## src/rtl/alu_pkg.sv

```systemverilog
// rtl/alu_pkg.sv - shared opcode, flag-index and width definitions for the execute-stage ALU
//
// Contents:
//   ALU_WIDTH  default datapath width
//   alu_op_e   4-bit opcode encoding (OP_ADD .. OP_ROR)
//   FLAG_*     bit positions inside the registered compare word
package alu_pkg;

   localparam int ALU_WIDTH = 16;

   typedef enum logic [3:0] {
      OP_ADD   = 4'd0,
      OP_SUB   = 4'd1,
      OP_AND   = 4'd2,
      OP_OR    = 4'd3,
      OP_XOR   = 4'd4,
      OP_NOR   = 4'd5,
      OP_NOT   = 4'd6,
      OP_SLL   = 4'd7,
      OP_SRL   = 4'd8,
      OP_SRA   = 4'd9,
      OP_SLT   = 4'd10,
      OP_SLTU  = 4'd11,
      OP_MUL   = 4'd12,
      OP_PASSB = 4'd13,
      OP_ROL   = 4'd14,
      OP_ROR   = 4'd15
   } alu_op_e;

   localparam int FLAG_EQ    = 0;
   localparam int FLAG_LT    = 1;
   localparam int FLAG_LTU   = 2;
   localparam int FLAG_ZERO  = 3;
   localparam int FLAG_NEG   = 4;
   localparam int FLAG_CARRY = 5;
   localparam int FLAG_OVF   = 6;

endpackage

```

## src/rtl/alu_shifter.sv

```systemverilog
// rtl/alu_shifter.sv - combinational shift/rotate unit for the ALU
//
// Ports:
//   op  opcode; only OP_SLL/OP_SRL/OP_SRA/OP_ROL/OP_ROR are meaningful
//   a   operand to shift or rotate
//   sh  shift/rotate amount (operand B bits 3:0)
//   y   shifted/rotated value (a unchanged for any other opcode)
module alu_shifter
   import alu_pkg::*;
#(
   parameter int WIDTH = ALU_WIDTH
) (
   input  alu_op_e          op,
   input  logic [WIDTH-1:0] a,
   input  logic [3:0]       sh,
   output logic [WIDTH-1:0] y
);

   // Rotation is taken modulo WIDTH so narrow builds (WIDTH < 16) still
   // rotate rather than clear. A right shift by WIDTH yields zero, which
   // makes rot == 0 return a unchanged without a special case.
   int unsigned rot;

   always_comb begin
      rot = 32'(sh) % WIDTH;
      y   = a;
      case (op)
         OP_SLL:  y = a << sh;
         OP_SRL:  y = a >> sh;
         OP_SRA:  y = $signed(a) >>> sh;
         OP_ROL:  y = (a << rot) | (a >> (WIDTH - rot));
         OP_ROR:  y = (a >> rot) | (a << (WIDTH - rot));
         default: y = a;
      endcase
   end

endmodule

```

## src/rtl/alu.sv

```systemverilog
// rtl/alu.sv - registered 16-bit execute-stage ALU with result and compare/flag outputs
//
// Build option: define ALU_MUL_EN to include the single-cycle multiplier for
// OP_MUL; without it OP_MUL returns zero and no multiplier is built.
//
// Ports:
//   clk        system clock, rising edge
//   reset      synchronous active-high reset, clears result and compare
//   operation  opcode (alu_pkg::alu_op_e encoding)
//   readData1  operand A
//   readData2  operand B
//   result     registered function result, one cycle after the inputs
//   compare    registered flag word: EQ, LT, LTU, ZERO, NEG, CARRY, OVF in bits 0..6
module alu
   import alu_pkg::*;
#(
   parameter int WIDTH = ALU_WIDTH
) (
   input  logic             clk,
   input  logic             reset,
   input  logic [3:0]       operation,
   input  logic [WIDTH-1:0] readData1,
   input  logic [WIDTH-1:0] readData2,
   output logic [WIDTH-1:0] result,
   output logic [WIDTH-1:0] compare
);

   alu_op_e          op;
   logic [WIDTH-1:0] a;
   logic [WIDTH-1:0] b;
   logic [WIDTH:0]   sum_ext;
   logic [WIDTH:0]   diff_ext;
   logic [WIDTH-1:0] shift_y;
   logic             lt_s;
   logic             lt_u;
   logic             carry;
   logic             ovf;
   logic [WIDTH-1:0] next_result;
   logic [WIDTH-1:0] next_compare;

   assign op = alu_op_e'(operation);
   assign a  = readData1;
   assign b  = readData2;

   // One extra bit on each side: sum_ext[WIDTH] is the add carry-out,
   // diff_ext[WIDTH] is set when the subtraction borrows.
   assign sum_ext  = {1'b0, a} + {1'b0, b};
   assign diff_ext = {1'b0, a} - {1'b0, b};

   assign lt_s = $signed(a) < $signed(b);
   assign lt_u = a < b;

   alu_shifter #(.WIDTH(WIDTH)) u_shifter (
      .op (op),
      .a  (a),
      .sh (b[3:0]),
      .y  (shift_y)
   );

   always_comb begin
      next_result = '0;
      carry       = 1'b0;
      ovf         = 1'b0;
      case (op)
         OP_ADD: begin
            next_result = sum_ext[WIDTH-1:0];
            carry       = sum_ext[WIDTH];
            ovf         = (a[WIDTH-1] == b[WIDTH-1]) && (sum_ext[WIDTH-1] != a[WIDTH-1]);
         end
         OP_SUB: begin
            next_result = diff_ext[WIDTH-1:0];
            carry       = ~diff_ext[WIDTH];
            ovf         = (a[WIDTH-1] != b[WIDTH-1]) && (diff_ext[WIDTH-1] != a[WIDTH-1]);
         end
         OP_AND:   next_result = a & b;
         OP_OR:    next_result = a | b;
         OP_XOR:   next_result = a ^ b;
         OP_NOR:   next_result = ~(a | b);
         OP_NOT:   next_result = ~a;
         OP_SLL, OP_SRL, OP_SRA, OP_ROL, OP_ROR:
                   next_result = shift_y;
         OP_SLT:   next_result = {{(WIDTH-1){1'b0}}, lt_s};
         OP_SLTU:  next_result = {{(WIDTH-1){1'b0}}, lt_u};
`ifdef ALU_MUL_EN
         OP_MUL:   next_result = a * b;
`else
         OP_MUL:   next_result = '0;
`endif
         OP_PASSB: next_result = b;
         default:  next_result = '0;
      endcase

      // EQ/LT/LTU depend only on the operands; the rest track next_result.
      next_compare             = '0;
      next_compare[FLAG_EQ]    = (a == b);
      next_compare[FLAG_LT]    = lt_s;
      next_compare[FLAG_LTU]   = lt_u;
      next_compare[FLAG_ZERO]  = (next_result == '0);
      next_compare[FLAG_NEG]   = next_result[WIDTH-1];
      next_compare[FLAG_CARRY] = carry;
      next_compare[FLAG_OVF]   = ovf;
   end

   always_ff @(posedge clk) begin
      if (reset) begin
         result  <= '0;
         compare <= '0;
      end else begin
         result  <= next_result;
         compare <= next_compare;
      end
   end

endmodule

```

## config.mk

```make
export PLATFORM = asap7
export DESIGN_NAME = alu
export DESIGN_NICKNAME = d
export VERILOG_FILES = /design/src/rtl/alu_pkg.sv /design/src/rtl/alu_shifter.sv /design/src/rtl/alu.sv
export SDC_FILE = /design/constraint.sdc
export NUM_CORES = 1
export LEC_CHECK = 0
export BUFFER_PORTS_ARGS = -buffer_cell BUFx2_ASAP7_75t_R
export CORE_ASPECT_RATIO = 0.6
export CORE_MARGIN = 1
export CORE_UTILIZATION = 33
export CORNER = TC
export DETAILED_ROUTE_END_ITERATION = 6
export SYNTH_ARGS = -nofsm -noshare
export SYNTH_HDL_FRONTEND = slang
export SYNTH_SLANG_ARGS = --single-unit
```

## constraint.sdc

```tcl
# times in ps, capacitances in fF
create_clock -name clk -period 1930 [get_ports clk]
set_input_delay 193 -clock clk [delete_from_list [all_inputs] [get_ports clk]]
set_output_delay 193 -clock clk [all_outputs]
set_load 0.5 [all_outputs]
```

# [Word level (Yosys, flattened, before mapping)]
# Index checks and enable logic that the tools add are counted.
[word_totals] word_cells=52 inputBits=38 ff_bits=32
[classes] shifts=7 n_bitwise=8 reduce_logical=5 n_eq_ne=20 mux=4 addsub=3 magnitude_cmp=2
[op_table] op="$pmux W16 S12" n=1
[op_table] op="$pmux W16 S5" n=1
[op_table] op="$or A16 B16 Y16" n=3
[op_table] op="$eq A4 B4 Y1 const B" n=8
[op_table] op="$lt A16 B16 Y1" n=2
[op_table] op="$not A16 Y16" n=2
[op_table] op="$shl A16 B32 Y16" n=1
[op_table] op="$shl A16 B4 Y16" n=2
[op_table] op="$shr A16 B32 Y16" n=1
[op_table] op="$shr A16 B4 Y16" n=2
[op_table] op="$add A16 B16 Y17" n=1
[op_table] op="$sub A16 B16 Y17" n=1
[op_table] op="$and A16 B16 Y16" n=1
[op_table] op="$eq A16 B16 Y1" n=1
[op_table] op="$eq A4 B3 Y1 const B" n=4
[op_table] op="$logic_not A16 Y1" n=1
[op_table] op="$sshr A16 B4 Y16" n=1
[op_table] op="$xor A16 B16 Y16" n=1
[op_table] op="$eq A4 B2 Y1 const B" n=2
[op_table] op="$sub A5 B4 Y6 const A" n=1
[op_table] op="$reduce_or A5 Y1" n=1
[op_table] op="$eq A4 B1 Y1 const B" n=1
[op_table] op="$logic_not A4 Y1" n=1
[op_table] op="$pmux W1 S2" n=2
[op_table] op="other kinds (4)" n=7

# [Longest topological paths before layout]
# Gate-level depths: netlist of run 1.
[logic_depth] word_depth=6 ltp_mapped=19 ltp_nobuf=18

# [Hierarchy]
# From an unflattened synthesis of run 1, not the netlist that was laid out.
[hier_totals] hier_cells=1094 hier_area_um2=116.567
[modules_own_cells] module="alu" instances=1 area_per_inst_um2=65.712 seq_area_each_um2=6.415 cells_per_inst=611
[modules_own_cells] module="alu_shifter" instances=1 area_per_inst_um2=50.855 seq_area_each_um2=0.000 cells_per_inst=483

# [Worst setup path after synthesis of run 1]
# Ideal clock, no wire load.
[synth_path] path_type="input port to flip-flop" startpoint="input port readData1[2]" endpoint="register compare[3]" path_stages=19 arrival_time_ps=741.4 path_buffers=2 path_slack_ps=1168.0 required_ps=1909.4 cell_sequence="BUFx3 BUFx3 OA21x2 AOI221x1 OR5x1 AND4x1 OA33x2 AO22x2 FAx1 INVx1 AND5x1 AO21x1 OR3x1 OR4x1 AO221x1 AOI22x1 AND3x1 AND4x1 AND5x2"
[synth_between] elab_chain_cells=5 elab_cells_between_ends=21 classes_between="2 x add/sub; 2 x order compare; 7 x shift; 2 x mux; 7 x bitwise; 1 x reduce/logical"
[synth_lines] item="start: declaration" line_no="alu.sv:22" rtl="input logic [WIDTH-1:0] readData1,"
[synth_lines] item="$shl A16 B32 Y16 (tied with other cells)" line_no="alu_shifter.sv:32" rtl="OP_ROR: y = (a >> rot) | (a << (WIDTH - rot));"
[synth_lines] item="$or A16 B16 Y16, on equally long branches" line_no="alu_shifter.sv:32, alu_shifter.sv:31"
[synth_lines] item="$pmux W16 S5" line_no="alu_shifter.sv:27" rtl="case (op)"
[synth_lines] item="$pmux W16 S12 *" line_no="alu.sv:64" rtl="case (op)"
[synth_lines] item="$logic_not A16 Y1 *" line_no="alu.sv:98" rtl="next_compare[FLAG_ZERO] = (next_result == '0);"
[synth_lines] item="end signal: assignment" line_no="alu.sv:110" rtl="compare <= next_compare;"
[synth_lines] item="end: declaration" line_no="alu.sv:25" rtl="output logic [WIDTH-1:0] compare"
# Every way passes the cells marked *; elsewhere a longest branch is shown, timed or not.
# A chain may end at the register's enable or synchronous reset.

# [Worst setup path in the final report of run 1]
[layout_path] startpoint="input port readData2[2]" endpoint="register compare[3]"
[layout_between] elab_chain_cells=6 elab_cells_between_ends=21 classes_between="3 x add/sub; 2 x order compare; 7 x shift; 2 x mux; 6 x bitwise; 1 x reduce/logical"
[layout_lines] item="start: declaration" line_no="alu.sv:23" rtl="input logic [WIDTH-1:0] readData2,"
[layout_lines] item="$sub A5 B4 Y6" line_no="alu_shifter.sv:31, alu_shifter.sv:32"
[layout_lines] item="$shl A16 B32 Y16 or $shr A16 B32 Y16 (tied branches)" line_no="alu_shifter.sv:32, alu_shifter.sv:31"
[layout_lines] item="$or A16 B16 Y16, on equally long branches" line_no="alu_shifter.sv:32, alu_shifter.sv:31"
[layout_lines] item="$pmux W16 S5" line_no="alu_shifter.sv:27"
[layout_lines] item="$pmux W16 S12 *" line_no="alu.sv:64"
[layout_lines] item="$logic_not A16 Y1 *" line_no="alu.sv:98"
# Marks and branches as above.

==> results of run 1 <==
[cell families after synthesis]
kind of cell | after synthesis
other cells | 1
fa+ha+maj | 28
buf+inv | 185
xor+xnor | 49
compound gates | 398
simple gates | 348
flops | 22
[report_power, final]
part | internal [W] | switching (W) | total (W)
sequential | 0.0000152 | 0.000000325 | 0.0000156
combinational | 0.0000330 | 0.0000409 | 0.0000740
clock | 0.00000551 | 0.00000418 | 0.00000969
total | 0.0000538 | 0.0000454 | 0.0000992
[layout make-up]
cell class	count	area, µm²	share of cell area (%)
Multi-Input combinational cell	823	91.2	83.1
Clock inverter	1	0.0729	0.0665
Inverter	75	3.32	3.03
Tie cell	9	0.394	0.359
Clock buffer	3	0.525	0.479
Sequential cell	22	6.42	5.85
Timing Repair Buffer	64	4.74	4.32
Tap cell	104	3.03	2.77
[per-stage QoR]
step,setup WS [ps],util [%],hold WS [ps]
after floorplan,1168,-,219
after global placement,957,33.0,252
after detailed placement,943,33.0,250
after CTS,996,33.2,201
after global routing,968,33.2,203
final,969,33.2,200
[worst max path at each step]
stage,to,slack [ps],from
finish,compare[3],969,readData2[2]
global route,compare[3],968,readData2[2]
CTS,compare[3],996,readData2[2]
detailed placement,compare[3],943,readData2[2]
global placement,compare[3],957,readData2[2]
floorplan,compare[3],1168,readData1[2]
[placed cells by master, fill, tap and decap left out, drive strengths merged, types with 2 or more instances in the layout]
master / count
NOR3: 2
BUF: 67
AND5: 11
MAJ: 25
OA22: 5
FA: 3
OAI22: 6
INV: 76
AND3: 36
AND4: 20
OR4: 14
AO32: 25
OR2: 32
AOI22: 12
AO33: 3
AOI21: 20
OR5: 2
DFFHQN: 22
XOR2: 22
AND2: 59
AOI211: 10
AO22: 17
OR3: 70
NOR2: 40
AOI221: 7
XNOR2: 27
OAI21: 24
OA33: 4
AO31: 4
TIELO: 9
AO221: 23
OA21: 68
NAND2: 57
OA211: 80
OA222: 2
NAND3: 5
AO21: 84
[routing by layer]
layer / vias to the layer above / track usage (%) / part of all wire [%]
M5: 20 / 0.839 / 1.2
M7: - / 0 / 0
M4: 96 / 8.16 / 25
M3: 1360 / 16.7 / 38
M6: 0 / 0.667 / 1.0
M1: 3744 / - / -
M2: 5807 / 27.0 / 35
[sequential cells by signal, indices dropped and copies added, names as in the netlist]
| signal | count |
|---|---|
| result | 15 |
| compare | 7 |
[critical path, delay by kind of cell]
| family | cells | cell delay [ps] |
|---|---|---|
| fa+ha+maj | 1 | 33 |
| buf+inv | 3 | 215 |
| simple gates | 8 | 283 |
| compound gates | 7 | 243 |
==> impl_metrics.json, run 1 <==
{
  "gp_congestion": 0.743,
  "cp.required_ps": 1963,
  "arrival_ps": 994,
  "die_area_um2": 414,
  "synth_top_area_cell": "OA211x2",
  "synthTopCellsByCount": "84 x AO21x1, 80 x BUFx2, 80 x OA211x2",
  "n_antenna_cell": 0,
  "clk_pin_slew_ps": 16,
  "synth_area_leaders": "OA211x2 8.5%, AO21x1 6.7%, OA21x2 6.3%",
  "hold_start": "reset",
  "crit_chain": "BUFx2 > INVx1 > AO221x1 > AOI221x1 > OR5x1 > AND4x1 > OA33x2 > AO22x2 > FAx1 > INVx1 > AND5x1 > AO21x1 > OR3x1 > OR4x1 > AO221x1 > AOI22x1 > AND3x1 > AND4x1 > AND5x2",
  "cts_tree": "done",
  "initial_core_util_pct": 33.4,
  "synth-compound-area-share_pct": 42.6,
  "place_area_um2": 109,
  "syn_inst": 1031,
  "setup_viol": 0,
  "core_area_um2": 331,
  "wl_m3_mm": 1.48,
  "final_cell_area_um2": 110,
  "netlist.area_leader.share_pct": 8.46,
  "synth.avg_cell_area_um2": 0.107,
  "wirelength_mm": 3.87,
  "drv_slew": 0,
  "holdPathStages": 2,
  "grt_max_degree": 58,
  "ys.flop_type": "DFFHQNx1",
  "io_pins": 70,
  "layout.nets": 1039,
  "finalHoldViolCount": 0,
  "crit_type": "primary input to register",
  "yosys_warnings": 1,
  "first_global_vias": 9046,
  "drtIter0Drc": 452,
  "status": "finished clean",
  "period_minus_slack_ps": 961,
  "via_per_inst": 10.0,
  "layout-drive-gt1-share_pct": 41.3,
  "synth_xor_area_share_pct": 7.12,
  "grt_pass1_wl_mm": 5.54,
  "crit_fanout": 38,
  "netlist_area_um2": 110,
  "dp.cells": 1097,
  "overflow": 0,
  "synth_comb_area_leader": "compound AO/OA/AOI/OAI gates",
  "syn2layout_area_growth_pct": -0.581,
  "fillerInstances": 1593,
  "slew_headroom_pct": 28.0,
  "dr_wl_m4_um": 950,
  "synthArstFlopShare_pct": 0,
  "numCtsBuffers": 3,
  "power_leakage_nw": 85.0,
  "cp_slowest_cell": "INVx1",
  "ir_drop_uv": 271,
  "synthAdderAreaFrac_pct": 3.53,
  "layoutNonFillerInstCount": 1101,
  "period_share_pct": 49.8,
  "io_buffers": 60,
  "clock_path_buffers": 2,
  "dr.pass1.iters": 5,
  "cts_sinks": 22,
  "synth_cell_types": 52,
  "num_rows": 52,
  "min_path_type": "primary input to register",
  "synth.most_common_cell": "AO21x1",
  "power_w": 0.0000992,
  "die_h_um": 16.2,
  "drt-m2-wl_mm": 1.35,
  "h-tree-depth": 1,
  "cts_resized": 0,
  "maxCapViolCount": 0,
  "via_count": 11000,
  "max_freq_mhz": 1040,
  "wl_per_cell_um": 3.52,
  "ant_nets": 0,
  "ys_seq_area_share_pct": 5.82,
  "ys_ff_latch": 22,
  "die_w_um": 25.6,
  "end_kind": "register",
  "drc": 0,
  "post-cts-setup-buffers": 0,
  "start_kind": "primary input",
  "tns_ps": 0,
  "root_buffer": "BUFx8",
  "rsz0062_at_grt": "no",
  "ctsHoldBuffers": 0,
  "synth-simple-area-share_pct": 29.4,
  "slowest_delay_ps": 147,
  "min_to": "result[4]",
  "hpwl_mm": 3.02,
  "tightest_slew_ps": 230,
  "grt_usage_pct": 10.8,
  "power_density_nw_per_um2": 905
}
(Power assumes the default switching activity.)
==> run 2, diff against run 1 <==
Clock period 1930 ps to 865 ps, I/O delays scaled along.
==> impl_metrics.json, run 2 (same netlist as run 1, synthesis figures left out) <==
{
  "status": "finished clean",
  "dr.pass1.iters": 4,
  "top_register": "result",
  "start_kind": "primary input",
  "crit_chain": "BUFx2 > INVx1 > AOI221x1 > AOI221x1 > OR5x1 > AND4x1 > OA33x2 > AO22x2 > FAx1 > INVx1 > AND5x1 > AO21x1 > OR3x1 > OR4x1 > AO221x1 > AOI22x1 > AND3x1 > AND4x1 > AND5x2",
  "die_h_um": 16.2,
  "hold_start": "reset",
  "wirelength_mm": 3.94,
  "arrival_ps": 713,
  "die_area_um2": 414,
  "tightest_slew_ps": 193,
  "maxCapViolCount": 0,
  "io_buffers": 60,
  "end_kind": "register",
  "power_density_nw_per_um2": 2030,
  "setup_viol": 0,
  "core_area_um2": 331,
  "min_path_type": "primary input to register",
  "ir_drop_uv": 599,
  "reg_top3": "result x15, compare x7",
  "hpwl_mm": 3.08,
  "ctsHoldBuffers": 0,
  "via_per_inst": 10.0,
  "largest_reg_flops": 15,
  "cts_tree": "done",
  "initial_core_util_pct": 33.4,
  "cp-startpoint": "readData1[2]",
  "final_cell_mix": "84 x AO21x1, 80 x OA211x2, 72 x INVx1, 69 x OR3x1, 68 x OA21x2",
  "timing.critical_path.buf_inv": 3,
  "power_leakage_nw": 85.9,
  "wl_per_cell_um": 3.56,
  "drc": 0,
  "period_share_pct": 78.7,
  "slowest_delay_ps": 59,
  "grt_usage_pct": 10.9,
  "gp_congestion": 0.733,
  "num_rows": 52,
  "slew_headroom_pct": 39.7,
  "finalHoldViolCount": 0,
  "clk_pin_slew_ps": 15,
  "h-tree-depth": 1,
  "io_pins": 70,
  "via_count": 11100,
  "crit_fanout": 17,
  "cts_resized": 0,
  "multi_input_area_um2": 91.2,
  "rsz0062_at_grt": "no",
  "clock_path_buffers": 2,
  "cp.required_ps": 898,
  "drtIter0Drc": 378,
  "seq_area_um2": 6.42,
  "root_buffer": "BUFx8",
  "cp_slowest_cell": "OR5x1",
  "drv_slew": 0,
  "ant_nets": 0,
  "numCtsBuffers": 3,
  "crit_type": "primary input to register",
  "path_depth": 19,
  "syn2layout_area_growth_pct": 0.0662,
  "first_global_vias": 9023,
  "layout.nets": 1046,
  "grt_pass1_wl_mm": 5.58,
  "holdPathStages": 2,
  "fillerInstances": 1621,
  "grt_max_degree": 94,
  "fin_hold_ws_ps": 95.3,
  "tns_ps": 0,
  "layout_commonest_cell": "AO21x1",
  "die_w_um": 25.6,
  "crit_family": "simple AND/OR/NAND/NOR gates",
  "n_antenna_cell": 0,
  "overflow": 0,
  "max_freq_mhz": 1470,
  "cts_sinks": 22,
  "layout-drive-gt1-share_pct": 41.7,
  "period_minus_slack_ps": 680,
  "post-cts-setup-buffers": 0
}
==> run 2: cell types whose count changed in the layout (fill, tap and decap cells not counted), sizes merged <==
cell	delta
BUF	+8
INV	-1
==> run 2: path summary, 6_finish.rpt <==
path and to:
max compare[3], min result[1]
==> run 2: power breakdown <==
group          switching, W  internal (W)
Sequential      0.000000691     0.0000340
Clock            0.00000899     0.0000139
Combinational     0.0000923     0.0000742
Total              0.000102      0.000122
==> run 2: through the flow <==
step	std cells	utilization [%]	cell area (µm²)	worst slack (ps)	power [W]
2_1_floorplan	1039	-	111	210	0.000176
6_report	1108	33.4	110	185	0.000224
3_3_place_gp	1104	33.2	110	147	0.000198
3_5_place_dp	1104	33.2	110	140	0.000198
4_1_cts	1108	33.4	110	192	0.000220
5_1_grt	1108	33.4	110	167	0.000229
==> run 2: cell type report <==
cell class              count  area share (%)
clock buffers               4           0.581
inverters                  75            3.01
multi-input cells         823            82.6
flip-flops and latches     22            5.81
well taps                 104            2.75
tie cells                   9           0.357
repair buffers             71            4.90
==> run 2: metal layers <==
layer  part of all wire [%]  routed length (µm)  global-route usage, %
M2                       36                1420                   28.0
M3                       38                1490                   17.0
M4                       25                 967                   7.81
M5                      1.4                  57                  0.938
M6                     0.18                   7                      0
M7                        0                   0                      0
